### src/rtl/test_cmd_parser_pkg.sv
`default_nettype none
// ============================================================================
// Module      : test_cmd_parser_pkg
// Description : Shared command codes, error codes and parser FSM encoding
//               for the UART test command parser.
// Revision    : 1.0 - initial release
// ============================================================================
package test_cmd_parser_pkg;

    // Host command codes understood by the test core
    localparam logic [7:0] CMD_GET_ECHO   = 8'h01;
    localparam logic [7:0] CMD_WRITE_DEST = 8'h02;
    localparam logic [7:0] CMD_READ_SRC   = 8'h03;
    localparam logic [7:0] CMD_START_LOOP = 8'h04;
    localparam logic [7:0] CMD_STOP_LOOP  = 8'h05;
    localparam logic [7:0] CMD_READ_CYCLE = 8'h06;
    localparam logic [7:0] CMD_SET_DELAY  = 8'h07;

    // Error codes reported on o_err_code
    localparam logic [1:0] ERR_NONE    = 2'd0;
    localparam logic [1:0] ERR_UNKNOWN = 2'd1;
    localparam logic [1:0] ERR_TIMEOUT = 2'd2;

    // Parser FSM states
    typedef enum logic [2:0] {
        ST_IDLE     = 3'd0,
        ST_GET_ARG  = 3'd1,
        ST_CHECK    = 3'd2,
        ST_ECHO     = 3'd3,
        ST_DISPATCH = 3'd4,
        ST_PAYLOAD  = 3'd5,
        ST_DRAIN    = 3'd6
    } state_e;

    // True for every command code the parser accepts
    function automatic logic is_known_cmd(input logic [7:0] code);
        case (code)
            CMD_GET_ECHO, CMD_WRITE_DEST, CMD_READ_SRC, CMD_START_LOOP,
            CMD_STOP_LOOP, CMD_READ_CYCLE, CMD_SET_DELAY: return 1'b1;
            default: return 1'b0;
        endcase
    endfunction

endpackage
`default_nettype wire

### src/rtl/test_cmd_parser_timeout.sv
`default_nettype none
// ============================================================================
// Module      : cmd_timeout_counter
// Description : Saturating inter-byte timeout counter with synchronous clear
//               and count enable; flags expiry once LIMIT cycles elapsed.
// Revision    : 1.0 - initial release
// ============================================================================
module cmd_timeout_counter
    import test_cmd_parser_pkg::*;
#(
    parameter int unsigned LIMIT = 1_000_000
) (
    input  logic i_clk,
    input  logic i_rst_n,
    input  logic i_clr,
    input  logic i_en,
    output logic o_expired
);

    localparam int unsigned W = $clog2(LIMIT + 1);
    localparam logic [W-1:0] C_LIMIT = W'(LIMIT);

    logic [W-1:0] cnt_q;
    logic [W-1:0] cnt_d;

    // Clear wins over enable; counting stops at the limit
    always_comb begin
        cnt_d = cnt_q;
        if (i_clr) begin
            cnt_d = '0;
        end else if (i_en && (cnt_q != C_LIMIT)) begin
            cnt_d = cnt_q + W'(1);
        end
    end

    // Counter register
    always_ff @(posedge i_clk) begin
        if (!i_rst_n) begin
            cnt_q <= '0;
        end else begin
            cnt_q <= cnt_d;
        end
    end

    assign o_expired = (cnt_q == C_LIMIT);

endmodule
`default_nettype wire

### config.mk
export PLATFORM = asap7
export DESIGN_NAME = cmd_timeout_counter
export DESIGN_NICKNAME = d
export VERILOG_FILES = /design/src/rtl/test_cmd_parser_pkg.sv /design/src/rtl/test_cmd_parser_timeout.sv
export SDC_FILE = /design/constraint.sdc
export NUM_CORES = 1
export LEC_CHECK = 0
export ABC_AREA = 0
export BUFFER_PORTS_ARGS = -buffer_cell BUFx4_ASAP7_75t_R
export CAP_MARGIN = 20
export CORE_AREA = 1 1 6.3 6.5
export CORNER = BC
export DETAILED_ROUTE_END_ITERATION = 16
export DIE_AREA = 0 0 7.3 7.5
export PLACE_DENSITY = 0.69
export SLEW_MARGIN = 20
export SYNTH_ARGS = -nofsm -noshare
export SYNTH_HDL_FRONTEND = slang
export SYNTH_SLANG_ARGS = --single-unit
### constraint.sdc
# times in ps, capacitances in fF
create_clock -name i_clk -period 256 [get_ports i_clk]
set_input_delay 12.8 -clock i_clk [delete_from_list [all_inputs] [get_ports i_clk]]
set_output_delay 12.8 -clock i_clk [all_outputs]
set_load 1 [all_outputs]
### Word-level counts from Yosys, hierarchy flattened

Cells that the tools add are included.
Widths: inputs -> output; s select.

| operators by class | value |
|---|---|
| add/sub/neg operators | 1 |
| reduce and logical (&&, ||, !) cells | 2 |
| bitwise gates (word level) | 1 |
| equal/unequal tests | 2 |

Operator list:

| kind | number |
|---|---|
| $add 20x1->20 const B | 1 |
| $eq 20x20->1 const B | 1 |
| $ne 20x20->1 const B | 1 |
| $reduce_or 2->1 | 1 |
| $logic_and 1x1->1 | 1 |
| $not 1->1 | 1 |

| word-level totals | value |
|---|---|
| logic and storage cells | 7 |
| output and inout bits | 1 |
| bits of input ports | 4 |
| register bits | 20 |

### Logic depth before layout (Yosys ltp)

Gate-level depths: netlist (run 1).

| logic depth | value |
|---|---|
| word-level depth | 2 |
| depth in mapped cells | 6 |

### Worst setup path before layout (run 1)

Ideal clock, no wire load.

| timing path | value |
|---|---|
| path type | register to register |
| from | register cnt_q[4] |
| to | register cnt_q[10] |
| buffers on the path | 0 |
| cell stages (with the launch flop) | 6 |
| data required time | 240.8 ps |
| period minus slack after synthesis | 184.6 ps |
| slack | 71.4 ps |
| library setup time | 15.2 ps |
| data arrival time | 169.4 ps |
| path through | DFFHQNx1 -> OR4x1 -> OR3x2 -> OR3x2 -> OAI21x1 -> OA211x2 |

| on the way | value |
|---|---|
| word-level cells in the longest chain between the ends | 2 |

Ends and longest elaborated chain:

| element | line | source |
|---|---|---|
| from (decl) | test_cmd_parser_timeout.sv:23 | `logic [W-1:0] cnt_q;` |
| from (signal assigned) | test_cmd_parser_timeout.sv:41 | `cnt_q <= cnt_d;` |
| branches (longest 2 deep; another with $add 20x1->20) | n/a |  |

Parallel ways; which one is timed is not known.
A chain may end at the register's enable or synchronous reset.

### Worst setup path after layout (run 1)

| timing path | value |
|---|---|
| from | register cnt_q[16] |
| to | output port o_expired |

| on the way | value |
|---|---|
| word-level cells in the longest chain between the ends | 1 |

Ends and longest elaborated chain:

| element | line | source |
|---|---|---|
| $eq 20x20->1 | test_cmd_parser_timeout.sv:45 | `assign o_expired = (cnt_q == C_LIMIT);` |
| to (decl) | test_cmd_parser_timeout.sv:17 | `output logic o_expired` |

No other way between the ends.

==> flow_metrics.py, run 1 <==
metrics = {
    "run_status": {
        "status": "finished clean",
    },
    "placed_design": {
        "dp_cells": 154,
        "io_buffers": 4,
        "pre_cts_ws_ps": 63.4,
        "hpwl_um": 149,
        "place.gp.congestion": 0.484,
        "place_area_um2": 15.8,
    },
    "sta": {
        "fin_crit_sh": 0.834,
        "rsz0062_at_grt": "false",
        "finalSetupTns_ps": 0,
        "setup_viol": 0,
        "holdWs_ps": 0.221,
        "skew_ps": 2.72,
        "finalHoldViolCount": 0,
        "finalCriticalPeriod_ps": 214,
        "worst_slack_ps": 42.5,
        "relSlewSlack": 0.860,
        "slew_violations": 0,
        "fmax_mhz": 4680,
        "worstMarginPinSlew_ps": 44.8,
    },
    "synth": {
        "syn_inst": 111,
        "syn_avg_cell_area_um2": 0.129,
        "async_flop_share": 0,
        "synth.distinct_cells": 26,
        "netlist_area_um2": 14.3,
        "synth_flop_cell": "DFFHQNx1",
        "yosys_warnings": 1,
        "syn_nets": 115,
        "ys_seq_area_frac": 0.407,
        "synth-seq-cells": 20,
    },
    "routing": {
        "routedWlPerCell_um": 1.23,
        "wl_m4_um": 10,
        "routed_via_density": 5.82,
        "m3WireLength_um": 95,
        "drt_iter0_markers": 12,
        "drt-m2-wl_um": 84,
        "routed_wl_um": 195,
        "first_pass_iters": 2,
        "ant_nets": 0,
        "route.vias.total": 920,
        "drc": 0,
    },
    "cells_and_area": {
        "largest_registers": "cnt_q x20",
        "diodes": 0,
        "final_nets": 123,
        "regMostFlops": "cnt_q",
        "syn2layout_area_growth_pct": 12.8,
        "design_area_um2": 16.2,
        "fin_cells": 158,
        "n_fill_cell": 156,
        "drive_gt1_frac": 0.254,
        "fin_util": 0.571,
        "largest_reg_flops": 20,
    },
    "floorplanning": {
        "dieArea_um2": 54.8,
        "num_rows": 20,
        "dieWidth_um": 7.30,
        "core_region_area_um2": 28.3,
        "io_pins": 5,
        "die_h_um": 7.50,
        "start_util": 0.506,
    },
    "clock_tree": {
        "cts_hold_buf": 0,
        "cts_made_buffers": 3,
        "cts_root_buf": "BUFx2",
        "htree_levels": 1,
        "cts_tree": "done",
        "clkSlewWorstSetupHoldPaths_ps": 26,
        "clk_latency_ps": 35,
        "cts_resized": 0,
        "cts_buffer_depth": 2,
        "cts_setup_buffers": 0,
        "cts_sinks": 20,
    },
    "worst_hold_path": {
        "hold_end": "cnt_q[0]",
        "hold_start": "i_en",
        "holdCritPathClass": "input port to register",
        "whs_path_depth": 3,
    },
    "setup_path": {
        "cp.arrival_ps": 201,
        "ff2ff_path_depth": 5,
        "r2r_start": "cnt_q[4]",
        "path_max_fanout": 6,
        "r2r-end": "cnt_q[14]",
        "cp-start-kind": "register",
        "reg2reg_slack_ps": 64,
        "end_kind": "output pin",
        "crit_required_ps": 243,
        "path_class": "register to output pin",
    },
    "global_route": {
        "grt_pass1_wl_um": 345,
        "gr-usage-all-layers": 0.0488,
        "grt_overflow": 0,
        "grt_pass1_vias": 860,
        "grt_max_degree": 18,
    },
    "power_and_ir_drop": {
        "ir_drop_uv": 4340,
        "p_leak_nw": 9.68,
        "power.total_mw": 0.188,
        "powerDensity_nw_per_um2": 11600,
    },
    "job": {
        "maxCapViolCount": 0,
    },
}
## cell usage after synthesis, types with 2 or more instances
cell type | count | area share
AND2x2 | 7 | 0.043
OR2x2 | 2 | 0.012
XNOR2x1 | 3 | 0.037
OR3x1 | 10 | 0.061
OR3x2 | 3 | 0.021
AND3x1 | 8 | 0.049
OA211x2 | 2 | 0.016
OR4x1 | 5 | 0.036
OAI21x1 | 2 | 0.016
NAND2x1 | 10 | 0.061
NOR2x1 | 4 | 0.024
INVx1 | 13 | 0.040
DFFHQNx1 | 20 | 0.41
AO21x1 | 6 | 0.037
AND4x1 | 3 | 0.021
XNOR2x2 | 3 | 0.034
## where the power goes
part / internal, mW / total (mW) / switching (mW)
clock network: 0.0253 / 0.0625 / 0.0372
registers: 0.117 / 0.118 / 0.000419
logic: 0.00325 / 0.00781 / 0.00455
## layout by cell type, fill, tap and decap left out, types with 4 or more instances in the layout
master / synthesis / routed
DFFHQNx1: 20 / 20
INVx1: 13 / 13
NAND2x1: 10 / 10
OR3x1: 10 / 10
AND3x1: 8 / 8
AND2x2: 7 / 7
AO21x1: 6 / 6
OR4x1: 5 / 5
NOR2x1: 4 / 4
BUFx4: 0 / 4
## final cells by class
| class | count | area [um^2] | area share |
|---|---|---|---|
| clock buffers | 4 | 0.335 | 0.0208 |
| inverters | 14 | 0.656 | 0.0406 |
| multi-input cells | 76 | 7.76 | 0.480 |
| flip-flops and latches | 20 | 5.83 | 0.361 |
| well taps | 40 | 1.17 | 0.0722 |
| repair buffers | 4 | 0.408 | 0.0253 |
## worst max-delay path, stage by stage (launching register included)
cell and delay (ps):
DFFHQNx1 49, OR3x1 28, OR3x1 21, OR4x2 42, INVx4 8, BUFx4 17
## kinds of logic after synthesis
kind of cell	after synthesis	share of synthesized area
AND/OR/NAND/NOR	56	0.364
flip-flops	20	0.407
buffers and inverters	15	0.0509
AO/OA/AOI/OAI	13	0.0967
XOR/XNOR	7	0.0815
## how the worst max path moves through the flow
stage                      endpoint       from  depth (start not counted)  slack [ps]
after floorplan           cnt_q[10]   cnt_q[4]                          5          71
after global placement    cnt_q[15]  cnt_q[16]                          6          64
after detailed placement  cnt_q[15]  cnt_q[16]                          6          63
after CTS                 o_expired  cnt_q[16]                          5          41
after global routing      o_expired  cnt_q[16]                          5          37
final                     o_expired  cnt_q[16]                          5          42
## per-layer routing
metal  global-route usage  share of wire  up-vias
M3                 0.0949           0.49       32
M5                 0.0160          0.021        0
M7                      0              0        -
M2                  0.113           0.43      495
M6                      0              0        0
M1                      -              -      387
M4                 0.0158          0.051        6
(Power assumes the default switching activity.)
==> inputs of run 2 (changes only) <==
--- a/config.mk
+++ b/config.mk
@@ -12,7 +12,7 @@
 export CORNER = BC
 export DETAILED_ROUTE_END_ITERATION = 16
 export DIE_AREA = 0 0 7.3 7.5
-export PLACE_DENSITY = 0.69
+export PLACE_DENSITY = 0.72
 export SLEW_MARGIN = 20
 export SYNTH_ARGS = -nofsm -noshare
 export SYNTH_HDL_FRONTEND = slang
==> constraint.sdc (replaced) <==
# times in ps, capacitances in fF
create_clock -name i_clk -period 180 [get_ports i_clk]
set_input_delay 9 -clock i_clk [delete_from_list [all_inputs] [get_ports i_clk]]
set_output_delay 9 -clock i_clk [all_outputs]
set_load 1 [all_outputs]
==> flow_metrics.py, run 2 (synthesis gave the netlist of run 1 again) <==
metrics = {
    "placed_design": {
        "hpwl_um": 192,
        "io_buffers": 4,
        "dp_cells": 179,
        "pre_cts_ws_ps": -2.97,
        "place.gp.congestion": 0.515,
    },
    "sta": {
        "rsz0062_at_grt": "true",
        "relSlewSlack": 0.856,
        "finalSetupTns_ps": -10.8,
        "slew_violations": 0,
        "worstMarginPinSlew_ps": 46.1,
        "finalCriticalPeriod_ps": 187,
        "fin_crit_sh": 1.04,
        "setup_viol": 3,
        "fmax_mhz": 5340,
        "skew_ps": 2.79,
        "worst_slack_ps": -7.12,
        "finalHoldViolCount": 0,
        "holdWs_ps": 4.12,
    },
    "routing": {
        "routed_wl_um": 257,
        "route.vias.total": 1081,
        "drt_iter0_markers": 22,
        "routedWlPerCell_um": 1.36,
        "ant_nets": 0,
        "first_pass_iters": 2,
        "drc": 0,
        "routed_via_density": 5.72,
    },
    "clock_tree": {
        "cts_made_buffers": 3,
        "cts_sinks": 20,
        "htree_levels": 1,
        "cts_tree": "done",
        "clkSlewWorstSetupHoldPaths_ps": 27,
        "cts_root_buf": "BUFx2",
        "clk_latency_ps": 35,
        "cts_buffer_depth": 2,
    },
    "power_and_ir_drop": {
        "powerDensity_nw_per_um2": 14400,
        "p_leak_nw": 14.1,
        "seqPwrFrac": 0.616,
        "p_sw_frac": 0.229,
        "power.total_mw": 0.272,
        "clkPwrFrac": 0.332,
        "p_sw_mw": 0.0621,
        "power.internal_mw": 0.209,
        "pwr-share-comb": 0.051,
        "ir_drop_uv": 6880,
    },
    "setup_path": {
        "path_class": "register to output pin",
        "cp-start-kind": "register",
        "end_kind": "output pin",
        "crit_required_ps": 171,
        "path_max_fanout": 2,
        "cp.arrival_ps": 178,
    },
    "job": {
        "maxCapViolCount": 0,
    },
    "cells_and_area": {
        "diodes": 0,
        "regMostFlops": "cnt_q",
        "largest_reg_flops": 20,
        "largest_registers": "cnt_q x20",
        "final_common_cell": "BUFx3",
        "drive_gt1_frac": 0.409,
        "final_nets": 154,
        "fin_cells": 189,
        "syn2layout_area_growth_pct": 31.9,
        "mostFrequentLayoutCells": "29 x BUFx3, 20 x DFFHQNx1, 13 x INVx1, 10 x NAND2x1, 10 x OR3x1",
    },
    "global_route": {
        "gr-usage-all-layers": 0.0639,
        "grt_max_degree": 18,
        "grt_pass1_wl_um": 438,
        "grt_pass1_vias": 1073,
        "grt_overflow": 0,
    },
    "floorplanning": {
        "io_pins": 5,
        "core_region_area_um2": 28.3,
        "dieWidth_um": 7.30,
        "num_rows": 20,
        "die_h_um": 7.50,
        "dieArea_um2": 54.8,
        "start_util": 0.506,
    },
    "run_status": {
        "status": "finished with violations",
        "violations": "negative setup slack",
    },
    "worst_hold_path": {
        "holdCritPathClass": "input port to register",
    },
}
-- run 2: final timing paths --
kind              from        end  slack, ps  cells after the start
max          cnt_q[17]  o_expired         -7                      5
min reg2reg  cnt_q[16]  cnt_q[16]         49                      2
max reg2reg  cnt_q[17]  cnt_q[15]         -2                      7
min              i_clr  cnt_q[14]          4                      4
-- run 2: per-layer routing --
metal  GRT usage  wire length, um  vias up
M7             0                0        -
M6             0                0        0
M5        0.0228                5        0
M4        0.0206               12        8
M3         0.138              141       33
M2         0.128               98      591
M1             -                -      449
-- run 2: critical path, stage by stage (launching register included) --
cell and delay, ps:
DFFHQNx1 42, OR3x1 25, OR3x1 21, OR4x2 34, INVx4 8, BUFx6f 11
-- run 2: what timing repair did --
item	4_1_cts	5_1_grt
setup buffers	2	2
resized for setup	2	0
endpoints found under the hold margin	3	0
pin swaps	3	8
setup endpoints to repair	4	8
hold buffers	2	0
-- run 2: layout make-up --
class / instances / area [um^2]
tap: 40 / 1.17
inverter: 14 / 0.656
sequential: 20 / 5.83
timing repair buffer: 35 / 3.13
multi-input combinational: 76 / 7.76
clock buffer: 4 / 0.335
fill: 153 / 9.40
-- run 2: power by group through the flow --
stage	clock (mW)	combinational [mW]	sequential [mW]
after global routing	0.0963	0.0145	0.167
after floorplan	0	0.00778	0.174
final	0.0903	0.0139	0.167
after CTS	0.0912	0.0139	0.167
after detailed placement	0	0.0130	0.174
after global placement	0	0.0129	0.174
-- run 2: per-stage QoR --
step,cell area [um^2],util
final,18.9,0.668
after global routing,18.9,0.668
after CTS,18.7,0.661
after detailed placement,18.0,0.637
after global placement,18.0,0.637
after floorplan,14.3,-
==> inputs of run 3 (changes only) <==
--- a/config.mk
+++ b/config.mk
@@ -13,6 +13,8 @@
 export DETAILED_ROUTE_END_ITERATION = 16
 export DIE_AREA = 0 0 7.3 7.5
 export PLACE_DENSITY = 0.72
+export RECOVER_POWER = 50
+export REMOVE_ABC_BUFFERS = 1
 export SLEW_MARGIN = 20
 export SYNTH_ARGS = -nofsm -noshare
 export SYNTH_HDL_FRONTEND = slang
==> flow_metrics.py, run 3 (synthesis gave the netlist of run 1 again) <==
metrics = {
    "cells_and_area": {
        "mostFrequentLayoutCells": "25 x BUFx3, 20 x DFFHQNx1, 13 x INVx1, 10 x NAND2x1, 10 x OR3x1",
        "design_area_um2": 18.6,
        "fin_cells": 186,
        "syn2layout_area_growth_pct": 30.0,
        "regMostFlops": "cnt_q",
        "regArea_um2": 5.83,
        "largest_registers": "cnt_q x20",
        "multi_input_area_um2": 7.77,
        "largest_reg_flops": 20,
        "diodes": 0,
        "final_nets": 151,
        "n_fill_cell": 149,
        "drive_gt1_frac": 0.404,
        "final_common_cell": "BUFx3",
    },
    "routing": {
        "routedWlPerCell_um": 1.30,
        "first_pass_iters": 2,
        "drt_iter0_markers": 7,
        "routed_via_density": 5.71,
        "wl_m4_um": 13,
        "m3WireLength_um": 126,
        "drt-m2-wl_um": 97,
        "route.vias.total": 1062,
        "ant_nets": 0,
        "routed_wl_um": 242,
        "drc": 0,
    },
    "global_route": {
        "grt_pass1_wl_um": 429,
        "grt_pass1_vias": 1030,
        "gr-usage-all-layers": 0.0615,
        "grt_max_degree": 18,
        "grt_overflow": 0,
    },
    "placed_design": {
        "pre_cts_ws_ps": -3.65,
        "dp_cells": 174,
        "place.gp.congestion": 0.506,
        "hpwl_um": 184,
        "place_area_um2": 17.6,
        "io_buffers": 4,
    },
    "clock_tree": {
        "cts_buffer_depth": 2,
        "clkSlewWorstSetupHoldPaths_ps": 26,
        "cts_sinks": 20,
        "cts_root_buf": "BUFx2",
        "clk_latency_ps": 34,
        "cts_tree": "done",
        "htree_levels": 1,
        "cts_made_buffers": 3,
    },
    "run_status": {
        "violations": "negative setup slack",
        "status": "finished with violations",
    },
    "power_and_ir_drop": {
        "ir_drop_uv": 5800,
        "power.total_mw": 0.270,
        "p_leak_nw": 13.7,
        "powerDensity_nw_per_um2": 14500,
    },
    "setup_path": {
        "reg2reg_slack_ps": -9,
        "end_kind": "output pin",
        "cp-start-kind": "register",
        "path_max_fanout": 4,
        "crit_required_ps": 171,
        "path_class": "register to output pin",
        "cp.arrival_ps": 184,
    },
    "floorplanning": {
        "num_rows": 20,
        "dieArea_um2": 54.8,
        "start_util": 0.506,
        "dieWidth_um": 7.30,
        "core_region_area_um2": 28.3,
        "io_pins": 5,
        "die_h_um": 7.50,
    },
    "sta": {
        "fmax_mhz": 5170,
        "skew_ps": 2.65,
        "rsz0062_at_grt": "true",
        "fin_crit_sh": 1.07,
        "setup_viol": 4,
        "relSlewSlack": 0.859,
        "worstMarginPinSlew_ps": 45.3,
        "finalHoldViolCount": 0,
        "slew_violations": 0,
        "worst_slack_ps": -13.3,
        "finalCriticalPeriod_ps": 193,
    },
    "job": {
        "maxCapViolCount": 0,
    },
    "worst_hold_path": {
        "holdCritPathClass": "input port to register",
    },
}
## run 3: area by class of cell
| type | instances | share of cell area |
|---|---|---|
| clock buffer | 4 | 0.0180 |
| inverter | 14 | 0.0352 |
| multi-input combinational | 76 | 0.417 |
| sequential | 20 | 0.313 |
| tap | 40 | 0.0626 |
| timing repair buffer | 32 | 0.153 |
## run 3: metal layers
layer,global-route usage,vias to the layer above,share of wire
M1,-,444,-
M2,0.141,576,0.40
M3,0.119,35,0.52
M4,0.0174,7,0.054
M5,0.0236,0,0.021
M6,0,0,0
M7,0,-,0
## run 3: critical path, stage by stage (launching register included)
cell and delay [ps]:
DFFHQNx1 46, OR3x1 26, OR3x1 20, OR4x2 36
INVx4 8, BUFx6f 11
## run 3: where the power goes
part	switching [mW]	internal [mW]
registers	0.000435	0.167
logic	0.00718	0.00584
clock network	0.0534	0.0361
total	0.0610	0.209
## run 3: path summary, 6_finish.rpt
path | to | start | depth (start not counted)
setup reg to reg | cnt_q[15] | cnt_q[3] | 8
hold / removal | cnt_q[14] | i_clr | 4
hold reg to reg | cnt_q[18] | cnt_q[18] | 2
setup / recovery | o_expired | cnt_q[18] | 5
## run 3: per-stage QoR
| stage | util | hold WS, ps | TNS, ps |
|---|---|---|---|
| after detailed placement | 0.621 | 35.8 | -6.23 |
| after CTS | 0.646 | 3.67 | -39.7 |
| after global routing | 0.658 | 3.96 | -50.8 |
| after floorplan | - | 15.6 | -15.1 |
| final | 0.658 | 4.69 | -31.1 |
| after global placement | 0.621 | 35.4 | -3.45 |
## run 3: timing repair
item | CTS | global route
pin swaps | 4 | 10
endpoints found under the setup margin | 4 | 8
hold endpoints to repair | 3 | 0
setup buffers | 2 | 4
gates resized for setup | 3 | 1
hold buffers | 2 | 0
cloned | 0 | 0
